<file path="config.mk">
export PLATFORM = asap7
export DESIGN_NAME = exe_result_stage
export DESIGN_NICKNAME = d
export VERILOG_FILES = /design/src/rtl/exe_result_stage.sv
export SDC_FILE = /design/constraint.sdc
export NUM_CORES = 1
export LEC_CHECK = 0
export CORE_ASPECT_RATIO = 0.7
export CORE_MARGIN = 1.2
export CORE_UTILIZATION = 50
export CORNER = WC
export CTS_CLUSTER_SIZE = 10
export DETAILED_ROUTE_END_ITERATION = 7
export DONT_BUFFER_PORTS = 1
export GPL_TIMING_DRIVEN = 0
export PLACE_DENSITY = 0.7
export SLEW_MARGIN = 20
export SYNTH_ARGS = -nofsm -noshare
export SYNTH_HDL_FRONTEND = slang
export SYNTH_SLANG_ARGS = --single-unit
</file>
<file path="constraint.sdc">
# times in ps, capacitances in fF
create_clock -name clk -period 5450 [get_ports clk]
set_clock_uncertainty 10 [all_clocks]
set_input_delay 1635 -clock clk [delete_from_list [all_inputs] [get_ports clk]]
set_output_delay 1635 -clock clk [all_outputs]
set_load 2 [all_outputs]
</file>
<file path="src/rtl/exe_result_stage.sv">
// exe_result_stage: EX-stage result select, zero flag, HI/LO and MULTU unit (EXE_FAST_MULTU_EN selects a single-cycle multiplier)
module exe_result_stage #(
    parameter int WIDTH = 32
) (
    input  logic             clk,
    input  logic             rst,
    input  logic             in_valid,
    input  logic [5:0]       funct,
    input  logic [WIDTH-1:0] alu_out,
    input  logic [WIDTH-1:0] shifter_out,
    input  logic             cout,
    input  logic [WIDTH-1:0] mul_a,
    input  logic [WIDTH-1:0] mul_b,
    output logic             busy,
    output logic             out_valid,
    output logic [WIDTH-1:0] data_out,
    output logic             zero
);
    localparam logic [5:0] F_AND   = 6'b100100;
    localparam logic [5:0] F_OR    = 6'b100101;
    localparam logic [5:0] F_ADD   = 6'b100000;
    localparam logic [5:0] F_SUB   = 6'b100010;
    localparam logic [5:0] F_SLT   = 6'b101010;
    localparam logic [5:0] F_SLL   = 6'b000000;
    localparam logic [5:0] F_MULTU = 6'b011001;
    localparam logic [5:0] F_MFHI  = 6'b010000;
    localparam logic [5:0] F_MFLO  = 6'b010010;
    localparam logic [5:0] F_BEQ   = 6'b000100;
    localparam logic [5:0] F_BNE   = 6'b000101;

    logic             accept;
    logic             start_mul;
    logic [WIDTH-1:0] hi_q, hi_d, lo_q, lo_d;
    logic [WIDTH-1:0] data_q, data_d;
    logic             out_valid_q, zero_q;

    assign accept    = in_valid && !busy;
    assign start_mul = accept && (funct == F_MULTU);

`ifdef EXE_FAST_MULTU_EN
    logic [2*WIDTH-1:0] prod;

    assign busy = 1'b0;
    assign prod = {{WIDTH{1'b0}}, mul_a} * {{WIDTH{1'b0}}, mul_b};

    // whole product lands in HI/LO on the accepting edge
    always_comb begin
        hi_d = start_mul ? prod[2*WIDTH-1:WIDTH] : hi_q;
        lo_d = start_mul ? prod[WIDTH-1:0] : lo_q;
    end
`else
    typedef enum logic {IDLE, MUL} state_t;
    localparam int CW = $clog2(WIDTH + 1);

    state_t             state_q, state_d;
    logic [CW-1:0]      cnt_q, cnt_d;
    logic [2*WIDTH-1:0] acc_q, acc_d, mcand_q, mcand_d, acc_step;
    logic [WIDTH-1:0]   mplier_q, mplier_d;

    assign busy     = (state_q == MUL);
    assign acc_step = acc_q + (mplier_q[0] ? mcand_q : '0);

    // shift-add multiplier: one multiplier bit per cycle, HI/LO written only on the last step
    always_comb begin
        state_d  = state_q;
        cnt_d    = cnt_q;
        acc_d    = acc_q;
        mcand_d  = mcand_q;
        mplier_d = mplier_q;
        hi_d     = hi_q;
        lo_d     = lo_q;
        case (state_q)
            IDLE: if (start_mul) begin
                state_d  = MUL;
                cnt_d    = CW'(WIDTH);
                acc_d    = '0;
                mcand_d  = {{WIDTH{1'b0}}, mul_a};
                mplier_d = mul_b;
            end
            MUL: begin
                acc_d    = acc_step;
                mcand_d  = mcand_q << 1;
                mplier_d = mplier_q >> 1;
                cnt_d    = cnt_q - 1'b1;
                if (cnt_q == CW'(1)) begin
                    state_d      = IDLE;
                    {hi_d, lo_d} = acc_step;
                end
            end
            default: state_d = IDLE;
        endcase
    end

    // multiplier state and datapath registers
    always_ff @(posedge clk or posedge rst) begin
        if (rst) begin
            state_q  <= IDLE;
            cnt_q    <= '0;
            acc_q    <= '0;
            mcand_q  <= '0;
            mplier_q <= '0;
        end else begin
            state_q  <= state_d;
            cnt_q    <= cnt_d;
            acc_q    <= acc_d;
            mcand_q  <= mcand_d;
            mplier_q <= mplier_d;
        end
    end
`endif

    // result mux by function code; MULTU and undefined codes yield zero
    always_comb begin
        data_d = '0;
        case (funct)
            F_AND, F_OR, F_ADD, F_SUB, F_BEQ, F_BNE: data_d = alu_out;
            F_SLT:   data_d = {{(WIDTH-1){1'b0}}, ~cout};
            F_SLL:   data_d = shifter_out;
            F_MFHI:  data_d = hi_q;
            F_MFLO:  data_d = lo_q;
            default: data_d = '0;
        endcase
    end

    // HI/LO and registered result with its zero flag
    always_ff @(posedge clk or posedge rst) begin
        if (rst) begin
            hi_q        <= '0;
            lo_q        <= '0;
            data_q      <= '0;
            zero_q      <= 1'b0;
            out_valid_q <= 1'b0;
        end else begin
            hi_q        <= hi_d;
            lo_q        <= lo_d;
            out_valid_q <= accept;
            if (accept) begin
                data_q <= data_d;
                zero_q <= (data_d == '0);
            end
        end
    end

    assign out_valid = out_valid_q;
    assign data_out  = data_q;
    assign zero      = zero_q;
endmodule

</file>
# Word level (Yosys, flattened, before mapping)
# Index checks and enable logic that the tools add are counted.
[word_totals]
regBits = 265
in_bits = 138
output_inout_bits = 35
wordCells = 46
[classes]
add_sub_neg = 2
eq_ne = 12
n_mux = 13
n_bitwise = 2
n_reduce_logical = 7
[ops]
columns = ["cell", "n"]
rows = [
  ["$pmux 64 s2", 2],
  ["$mux 64", 3],
  ["$pmux 32 s5", 1],
  ["$add 64x64->64", 1],
  ["$pmux 32 s2", 1],
  ["$logic_not 32->1", 1],
  ["$mux 32", 1],
  ["$eq 6x6->1 const B", 5],
  ["$eq 6x5->1 const B", 3],
  ["$eq 6x3->1 const B", 2],
  ["$pmux 6 s2", 1],
  ["$eq 6x1->1 const B", 1],
  ["$logic_not 6->1", 1],
  ["$mux 6", 1],
  ["$reduce_or 6->1", 1],
  ["$sub 6x1->6 const B", 1],
  ["$logic_and 1x1->1", 2],
  ["$mux 1", 2],
  ["$ne 2x2->1 const B", 1],
  ["$not 1->1", 2],
  ["$pmux 1 s2", 1],
  ["$reduce_and 2->1", 1],
  ["$logic_not 1->1", 1],
]

# Longest topological paths before layout
# Gate-level depths: netlist of the first run.
[depth]
depth_word = 5
depth_mapped = 20

# Least setup slack after synthesis of the first run
# OpenSTA, ideal clock, no wires.
[synth_path]
kind = "input -> register"
startpoint = "input port funct[4]"
endpoint = "register zero_q (netlist: zero)"
setup_time_ps = 40.4
arrival_time_ps = 2122.8
required_time_ps = 5399.6
slack_ps = 3276.8
path_stages = 11
path_cell_list = "INVx1 > OR3x1 > OR2x2 > BUFx2 > BUFx2 > BUFx2 > OAI22x1 > AO221x1 > OR4x1 > OR4x1 > OAI22x1"
[synth_via]
elab_chain_len = 4
word_cells_on_any_way = 13
cone_classes = "eq/ne: 9; mux: 1; reduce/logical: 3"
[synth_lines]
columns = ["item", "line_no", "text"]
rows = [
  ["start: declaration", "8", "input logic [5:0] funct,"],
  ["$eq 6x6->1 / $eq 6x3->1 (equally long branches)", "115", "case (funct)"],
  ["$reduce_or 6->1", "115", ""],
  ["$pmux 32 s5 (*)", "115", ""],
  ["$logic_not 32->1 (*)", "139", "zero_q <= (data_d == '0);"],
  ["end signal: assignment", "139", ""],
  ["end: declaration", "35", "logic out_valid_q, zero_q;"],
]
# Every way passes the cells marked *; elsewhere a longest branch is shown, timed or not.
# A chain may end at the register's enable or synchronous reset.

# Worst setup path after layout of the first run
[layout_path]
startpoint = "register state_q (netlist: busy)"
endpoint = "output port busy"
[layout_lines]
columns = ["item", "line_no", "text"]
rows = [
  ["start: declaration", "55", "state_t state_q, state_d;"],
  ["start signal: assignment", "103", "state_q <= state_d;"],
  ["end: declaration", "14", "output logic busy,"],
]
# No word-level cell between the ends.

==> results of run 1 <==
worst max path at each step:
stage / from / endpoint / slack, ps / cells after the start
floorplan: rst / acc_q[0] / 2516 / 1
global placement: rst / acc_q[25] / 2091 / 1
detailed placement: funct[4] / zero / 3198 / 11
CTS: busy / busy / 3240 / 4
global route: busy / busy / 3221 / 4
finish: busy / busy / 3231 / 4
sequential cells by signal, summed over array words and instances (netlist names):
name,cells
cnt_q,6
lo_q,32
busy,1
hi_q,32
acc_q,64
out_valid,1
zero,1
mplier_q,32
mcand_q,64
data_out,32
stage by stage:
| stage | setup slack (ps) | hold WS [ps] |
|---|---|---|
| after CTS | 3240 | 74.79 |
| after global routing | 3221 | 77.76 |
| after floorplan | 2516 | 69.56 |
| after detailed placement | 3198 | 72.51 |
| final | 3231 | 76.79 |
| after global placement | 2091 | 74.31 |
critical path: stages (launching register included):
cell                     delay, ps
DFFASRHQNx1_ASAP7_75t_R         84
BUFx2_ASAP7_75t_R               59
INVx1_ASAP7_75t_R               89
BUFx2_ASAP7_75t_R               92
BUFx2_ASAP7_75t_R               84
per-layer routing:
metal | global-route usage, % | part of all wire, % | vias to the layer above
M1 | - | - | 9385
M4 | 10.49 | 22 | 382
M2 | 38.06 | 33 | 15640
M7 | 0 | 0 | -
M5 | 3.366 | 3.8 | 33
M3 | 26.95 | 41 | 3152
M6 | 0.1752 | 0.38 | 0
layout make-up:
type | count | area (sq um) | share of cell area, %
plain buffers | 237 | 17.95 | 4.942
clock buffers | 31 | 9.506 | 2.618
clock inverters | 1 | 0.08748 | 0.02409
inverters | 232 | 10.21 | 2.810
multi-input cells | 1803 | 204.5 | 56.31
flip-flops and latches | 265 | 100.5 | 27.66
well taps | 198 | 5.774 | 1.590
tie cells | 265 | 11.59 | 3.192
repair buffers | 10 | 3.091 | 0.8511
cells in the mapped netlist (8+ instances only):
cell type / number
AND2x2_ASAP7_75t_R: 53
AND3x1_ASAP7_75t_R: 111
AND4x1_ASAP7_75t_R: 21
AO211x2_ASAP7_75t_R: 17
AO21x1_ASAP7_75t_R: 142
AO221x1_ASAP7_75t_R: 108
AO22x1_ASAP7_75t_R: 25
AO31x2_ASAP7_75t_R: 15
AO32x1_ASAP7_75t_R: 13
AO33x2_ASAP7_75t_R: 20
AOI211x1_ASAP7_75t_R: 9
AOI21x1_ASAP7_75t_R: 61
AOI221x1_ASAP7_75t_R: 9
BUFx2_ASAP7_75t_R: 211
BUFx3_ASAP7_75t_R: 20
DFFASRHQNx1_ASAP7_75t_R: 265
INVx1_ASAP7_75t_R: 231
MAJx2_ASAP7_75t_R: 49
NAND2x1_ASAP7_75t_R: 80
NAND3x1_ASAP7_75t_R: 14
NOR2x1_ASAP7_75t_R: 211
NOR3x1_ASAP7_75t_R: 9
OA211x2_ASAP7_75t_R: 40
OA21x2_ASAP7_75t_R: 133
OA22x2_ASAP7_75t_R: 9
OA31x2_ASAP7_75t_R: 15
OAI21x1_ASAP7_75t_R: 45
OAI22x1_ASAP7_75t_R: 38
OR2x2_ASAP7_75t_R: 108
OR3x1_ASAP7_75t_R: 131
OR4x1_ASAP7_75t_R: 81
OR5x1_ASAP7_75t_R: 50
XNOR2x2_ASAP7_75t_R: 155
XOR2x2_ASAP7_75t_R: 8
where the power goes:
part / total [mW] / internal, mW / switching [mW]
logic: 0.100 / 0.0369 / 0.0601
clock network: 0.0482 / 0.0293 / 0.0187
registers: 0.0595 / 0.0503 / 0.00869
logic make-up after synthesis:
logic type,after synthesis,synth area share [%]
simple gates,874,24.38
compound gates,711,26.91
buf+inv,469,8.438
flops,265,30.16
xor+xnor,168,8.110
fa+ha+maj,50,1.991
other cells,1,0.01313
==> impl_table.tex, run 1 <==
\begin{tabular}{lr}
\hline
Metric & Value \\
\hline
\multicolumn{2}{l}{\textbf{Floorplan}} \\
Die footprint & 797.8 sq um \\
Starting utilization of the core area & 50.74\% \\
Width of the die & 33.25 um \\
FP Rows & 79 \\
Die extent in y & 24.00 um \\
Number of primary I/O pins & 173 \\
Area of the core & 656.5 sq um \\
\multicolumn{2}{l}{\textbf{Clocking}} \\
Number of buffers inserted by post-CTS setup repair & 0 \\
Cell chosen for the clock root & BUFx8\_ASAP7\_75t\_R \\
Clock-pin transition on the worst setup and hold timing paths & 17 ps \\
Number of buffers inserted for hold repair after clock tree synthesis & 0 \\
Clock net sink count & 265 \\
Worst skew pair latency & 150 ps \\
Number of instances resized during post-cts repair & 0 \\
CTS Buf Count & 30 \\
CTS Buffer Depth & 3 \\
CTS H-Tree Depth & 1 \\
CTS tree & built \\
\multicolumn{2}{l}{\textbf{Timing}} \\
Achievable Freq & 0.4507 GHz \\
Worst slew margin relative to its limit & 46.75\% \\
RSZ-0062 raised after global routing & false \\
Worst Max-Slew Pin Slew & 170.4 ps \\
Final worst path period need & 2219 ps \\
Setup-violating endpoint count in the final report & 0 \\
Final Cycle Share & 40.71\% \\
Final Hold Vio Count & 0 \\
Setup Total Neg Slack & 0 ps \\
Number of max-slew violations in the final report & 0 \\
\multicolumn{2}{l}{\textbf{Finish}} \\
Net count, final & 2,983 \\
Fill count & 3,448 \\
Non-filler cells in the finished layout & 3,042 \\
Fraction of layout instances using a drive strength above 1 & 32.03\% \\
Antenna diodes & 0 \\
Top library cells by usage in the layout, fill and taps aside & DFFASRHQNx1\_ASAP7\_75t\_R, TIEHIx1\_ASAP7\_75t\_R, INVx1\_ASAP7\_75t\_R \\
Post-layout instance area & 363.2 sq um \\
Final core area utilization & 55.32\% \\
Post-synthesis to final-layout area growth & 9.020\% \\
\multicolumn{2}{l}{\textbf{Place}} \\
Port bufs & 0 \\
Dpl hpwl & 8.772 mm \\
\# placed instances & 3,010 \\
Placed Instance Area & 353.6 sq um \\
Final estimated routing congestion in global placement & 0.6954 \\
\multicolumn{2}{l}{\textbf{Setup path}} \\
Category of the most critical setup path & flip-flop to output port \\
Arrival time of the worst setup path & 574 ps \\
Start of the worst register-to-register path & mplier\_q[0] \\
Worst-path maximum fanout & 10 \\
R2R setup slack & 4156 ps \\
Kind of end point of the critical path & output port \\
Logic depth of the worst register-to-register path & 18 \\
Type of origin of the critical path & flip-flop \\
Required time of the critical path & 3805 ps \\
Reg2Reg Capture Point & acc\_q[54] \\
\multicolumn{2}{l}{\textbf{Route}} \\
Number of violations reported at the end of detailed-routing iteration 0 & 1,035 \\
Vias post-DR & 28,590 \\
Detailed-routed wire length on M4 & 2.454 mm \\
Routed length on M3 & 4.524 mm \\
Vias per std cell & 9.398 \\
Final routed wire length divided by cell count & 3.649 um \\
Residual DRC & 0 \\
Pre-antenna DRT Iters & 4 \\
DRT Wirelength & 11.10 mm \\
Antenna violation net count after detailed routing & 0 \\
Sum of routed wire segments on M2 & 3.660 mm \\
\multicolumn{2}{l}{\textbf{Logic synthesis}} \\
Post-synthesis average cell area & 0.1313 sq um \\
Unique cell type count in the Yosys netlist & 45 \\
Yosys warns & 1 \\
Register bit total from synthesis & 265 \\
Most used flip-flop cell after synthesis & DFFASRHQNx1\_ASAP7\_75t\_R \\
Sequential cell area fraction in the yosys report & 30.16\% \\
Post-synth ARST share & 100.0\% \\
Dominant cell type by area after synthesis & DFFASRHQNx1\_ASAP7\_75t\_R \\
Biggest area contributors in the synthesized netlist & DFFASRHQNx1\_ASAP7\_75t\_R, XNOR2x2\_ASAP7\_75t\_R, NOR2x1\_ASAP7\_75t\_R \\
Share of the synthesized area in the top cell type & 30.16\% \\
Area of the mapped netlist & 333.1 sq um \\
Post-Synthesis Cells & 2,538 \\
\multicolumn{2}{l}{\textbf{Min path}} \\
Hold Startpoint & zero \\
Worst Hold Endpoint & zero \\
Worst Hold Path Cells & 1 \\
Class of the most critical hold timing path & flip-flop to flip-flop \\
\multicolumn{2}{l}{\textbf{Global route}} \\
Wire length of the first global-routing pass & 15.44 mm \\
Vias in the first global route & 23,800 \\
Maximum number of pins on one net before global-route repair & 34 \\
Overall track demand over capacity in global routing & 15.87\% \\
Global route total overflow & 0 \\
\multicolumn{2}{l}{\textbf{Pwr}} \\
Static Leakage & 4228 nW \\
Worst vdd rail ir drop & 0.0003499 V \\
PD cells & 573.2 nW/um\^{}2 \\
Total power after layout & 0.2082 mW \\
\multicolumn{2}{l}{\textbf{Run}} \\
Max-cap violation count & 0 \\
\multicolumn{2}{l}{\textbf{Status}} \\
Status & complete, no violations \\
\hline
\end{tabular}
Power figures use the tool's default switching activity.
==> run 2: changes to the inputs <==
PLACE_DENSITY = 0.72   (was 0.7)
clock period = 1810 ps   (was 5450 ps; I/O delays follow)
==> run 2 against run 1 <==
Sequential share of layout area increased by 0.069 points. First-iteration DRC count increased by 7.2%. Power increased to 3.0 times the previous value. Setup slack got worse by 2700 ps. Clock power increased to 3.0 times the previous value. Core utilization decreased by 0.14 points. Sequential cell count unchanged. Largest power group unchanged. Critical path depth increased by 16. Count of clock-buffer cells in the layout unchanged.
==> impl_table.tex, run 2 (synthesized netlist as in run 1, its figures left out) <==
\begin{tabular}{lr}
\hline
Metric & Value \\
\hline
\multicolumn{2}{l}{\textbf{Status}} \\
Status & complete, no violations \\
\multicolumn{2}{l}{\textbf{Route}} \\
Vias post-DR & 28,900 \\
Residual DRC & 0 \\
Final routed wire length divided by cell count & 3.641 um \\
Pre-antenna DRT Iters & 6 \\
Vias per std cell & 9.513 \\
Number of violations reported at the end of detailed-routing iteration 0 & 1,110 \\
Antenna violation net count after detailed routing & 0 \\
DRT Wirelength & 11.06 mm \\
\multicolumn{2}{l}{\textbf{Clocking}} \\
Clock net sink count & 265 \\
CTS H-Tree Depth & 1 \\
Worst skew pair latency & 149 ps \\
Number of buffers inserted by post-CTS setup repair & 0 \\
CTS Buf Count & 30 \\
CTS tree & built \\
Cell chosen for the clock root & BUFx8\_ASAP7\_75t\_R \\
Clock-pin transition on the worst setup and hold timing paths & 18 ps \\
Number of instances resized during post-cts repair & 0 \\
Number of buffers inserted for hold repair after clock tree synthesis & 0 \\
CTS Buffer Depth & 3 \\
\multicolumn{2}{l}{\textbf{Timing}} \\
Final worst path period need & 1282 ps \\
Worst slew margin relative to its limit & 46.61\% \\
RSZ-0062 raised after global routing & false \\
Post-layout worst setup margin & 528.2 ps \\
Worst Max-Slew Pin Slew & 170.9 ps \\
Setup-violating endpoint count in the final report & 0 \\
Setup Total Neg Slack & 0 ps \\
Final Hold Vio Count & 0 \\
Final Cycle Share & 70.82\% \\
Number of max-slew violations in the final report & 0 \\
Achievable Freq & 0.7801 GHz \\
\multicolumn{2}{l}{\textbf{Global route}} \\
Vias in the first global route & 23,610 \\
Wire length of the first global-routing pass & 15.34 mm \\
Maximum number of pins on one net before global-route repair & 47 \\
Overall track demand over capacity in global routing & 15.78\% \\
Global route total overflow & 0 \\
\multicolumn{2}{l}{\textbf{Place}} \\
Setup slack after placement & 572.2 ps \\
Port bufs & 0 \\
Final estimated routing congestion in global placement & 0.7025 \\
Dpl hpwl & 8.708 mm \\
\multicolumn{2}{l}{\textbf{Setup path}} \\
Start of the worst register-to-register path & mplier\_q[0] \\
Required time of the critical path & 1930 ps \\
Arrival time of the worst setup path & 1401 ps \\
Type of origin of the critical path & flip-flop \\
Category of the most critical setup path & flip-flop to flip-flop \\
R2R setup slack & 528 ps \\
Worst-path maximum fanout & 10 \\
Logic depth of the worst register-to-register path & 20 \\
Reg2Reg Capture Point & hi\_q[8] \\
Kind of end point of the critical path & flip-flop \\
\multicolumn{2}{l}{\textbf{Pwr}} \\
Static Leakage & 4209 nW \\
PD cells & 1706 nW/um\^{}2 \\
Proportion of power drawn by flip-flops and latches & 28.8\% \\
Part of the total power dissipated in the clock network & 23.4\% \\
Total power after layout & 0.6180 mW \\
Share of total power in combinational logic & 47.8\% \\
Worst vdd rail ir drop & 0.001039 V \\
Internal Pwr Total & 0.3503 mW \\
Net switching power of the design & 0.2634 mW \\
Switching Share & 42.63\% \\
\multicolumn{2}{l}{\textbf{Min path}} \\
Worst Hold Path Cells & 1 \\
Worst Hold Endpoint & zero \\
Class of the most critical hold timing path & flip-flop to flip-flop \\
Hold Startpoint & zero \\
\multicolumn{2}{l}{\textbf{Finish}} \\
Fraction of layout instances using a drive strength above 1 & 31.94\% \\
Registers with the most flip-flops & acc\_q (64), mcand\_q (64) \\
Post-synthesis to final-layout area growth & 8.749\% \\
Antenna diodes & 0 \\
Top library cells by usage in the layout, fill and taps aside & DFFASRHQNx1\_ASAP7\_75t\_R, TIEHIx1\_ASAP7\_75t\_R, INVx1\_ASAP7\_75t\_R \\
Net count, final & 2,979 \\
\multicolumn{2}{l}{\textbf{Floorplan}} \\
Number of primary I/O pins & 173 \\
Area of the core & 656.5 sq um \\
Starting utilization of the core area & 50.74\% \\
Width of the die & 33.25 um \\
Die extent in y & 24.00 um \\
FP Rows & 79 \\
Die footprint & 797.8 sq um \\
\multicolumn{2}{l}{\textbf{Run}} \\
Max-cap violation count & 0 \\
\hline
\end{tabular}
[run 2: layout make-up]
cell class	count	area, sq um
repair buffers	6	2.158
inverters	232	10.24
well taps	198	5.774
flip-flops and latches	265	100.5
clock buffers	31	9.506
clock inverters	1	0.08748
fillers	3343	294.3
plain buffers	237	17.95
multi-input cells	1803	204.5
tie cells	265	11.59
[run 2: per-layer routing]
| layer | wire length (um) | global-route usage [%] |
|---|---|---|
| M4 | 2556 | 9.940 |
| M7 | 0 | 0 |
| M6 | 46 | 0.1600 |
| M2 | 3553 | 38.50 |
| M5 | 405 | 3.024 |
| M3 | 4500 | 26.87 |
[run 2: through the flow]
stage | utilization [%] | instances | area, sq um | hold WS (ps)
global placement | 53.38 | 3000 | 350.5 | 74.12
CTS | 55.18 | 3038 | 362.3 | 74.84
finish | 55.18 | 3038 | 362.3 | 76.65
global route | 55.18 | 3038 | 362.3 | 77.71
detailed placement | 53.72 | 3006 | 352.7 | 73.16
floorplan | - | 2802 | 344.7 | 69.56
[run 2: power groups by stage]
| stage | Clock [mW] | Sequential, mW | Combinational [mW] |
|---|---|---|---|
| after global routing | 0.149 | 0.180 | 0.302 |
| after CTS | 0.144 | 0.178 | 0.289 |
| final | 0.144 | 0.178 | 0.295 |
| after detailed placement | 0 | 0.179 | 0.288 |
| after floorplan | 0 | 0.175 | 0.232 |
| after global placement | 0 | 0.179 | 0.283 |
[run 2: worst max-delay path by stage]
stage / startpoint / endpoint / slack, ps / cells past startpoint
CTS: mplier_q[0] / acc_q[54] / 558 / 18
global placement: rst / mcand_q[26] / 377 / 1
detailed placement: mplier_q[0] / acc_q[54] / 572 / 18
finish: mplier_q[0] / hi_q[8] / 528 / 20
floorplan: rst / acc_q[0] / 626 / 1
global route: mplier_q[0] / acc_q[54] / 517 / 18
[run 2: critical path: stages (launching register included)]
cell                     delay, ps
DFFASRHQNx1_ASAP7_75t_R        110
BUFx6f_ASAP7_75t_R              50
BUFx3_ASAP7_75t_R               62
BUFx3_ASAP7_75t_R               73
BUFx2_ASAP7_75t_R               78
BUFx2_ASAP7_75t_R               80
BUFx2_ASAP7_75t_R               92
BUFx2_ASAP7_75t_R               89
OR2x2_ASAP7_75t_R               55
FAx1_ASAP7_75t_R                32
INVx1_ASAP7_75t_R               37
OA31x2_ASAP7_75t_R              47
OA211x2_ASAP7_75t_R             52
OA211x2_ASAP7_75t_R             45
OA21x2_ASAP7_75t_R              48
AOI21x1_ASAP7_75t_R             37
OA211x2_ASAP7_75t_R             58
BUFx2_ASAP7_75t_R               42
OR4x1_ASAP7_75t_R               59
OA211x2_ASAP7_75t_R             58
BUFx2_ASAP7_75t_R               31
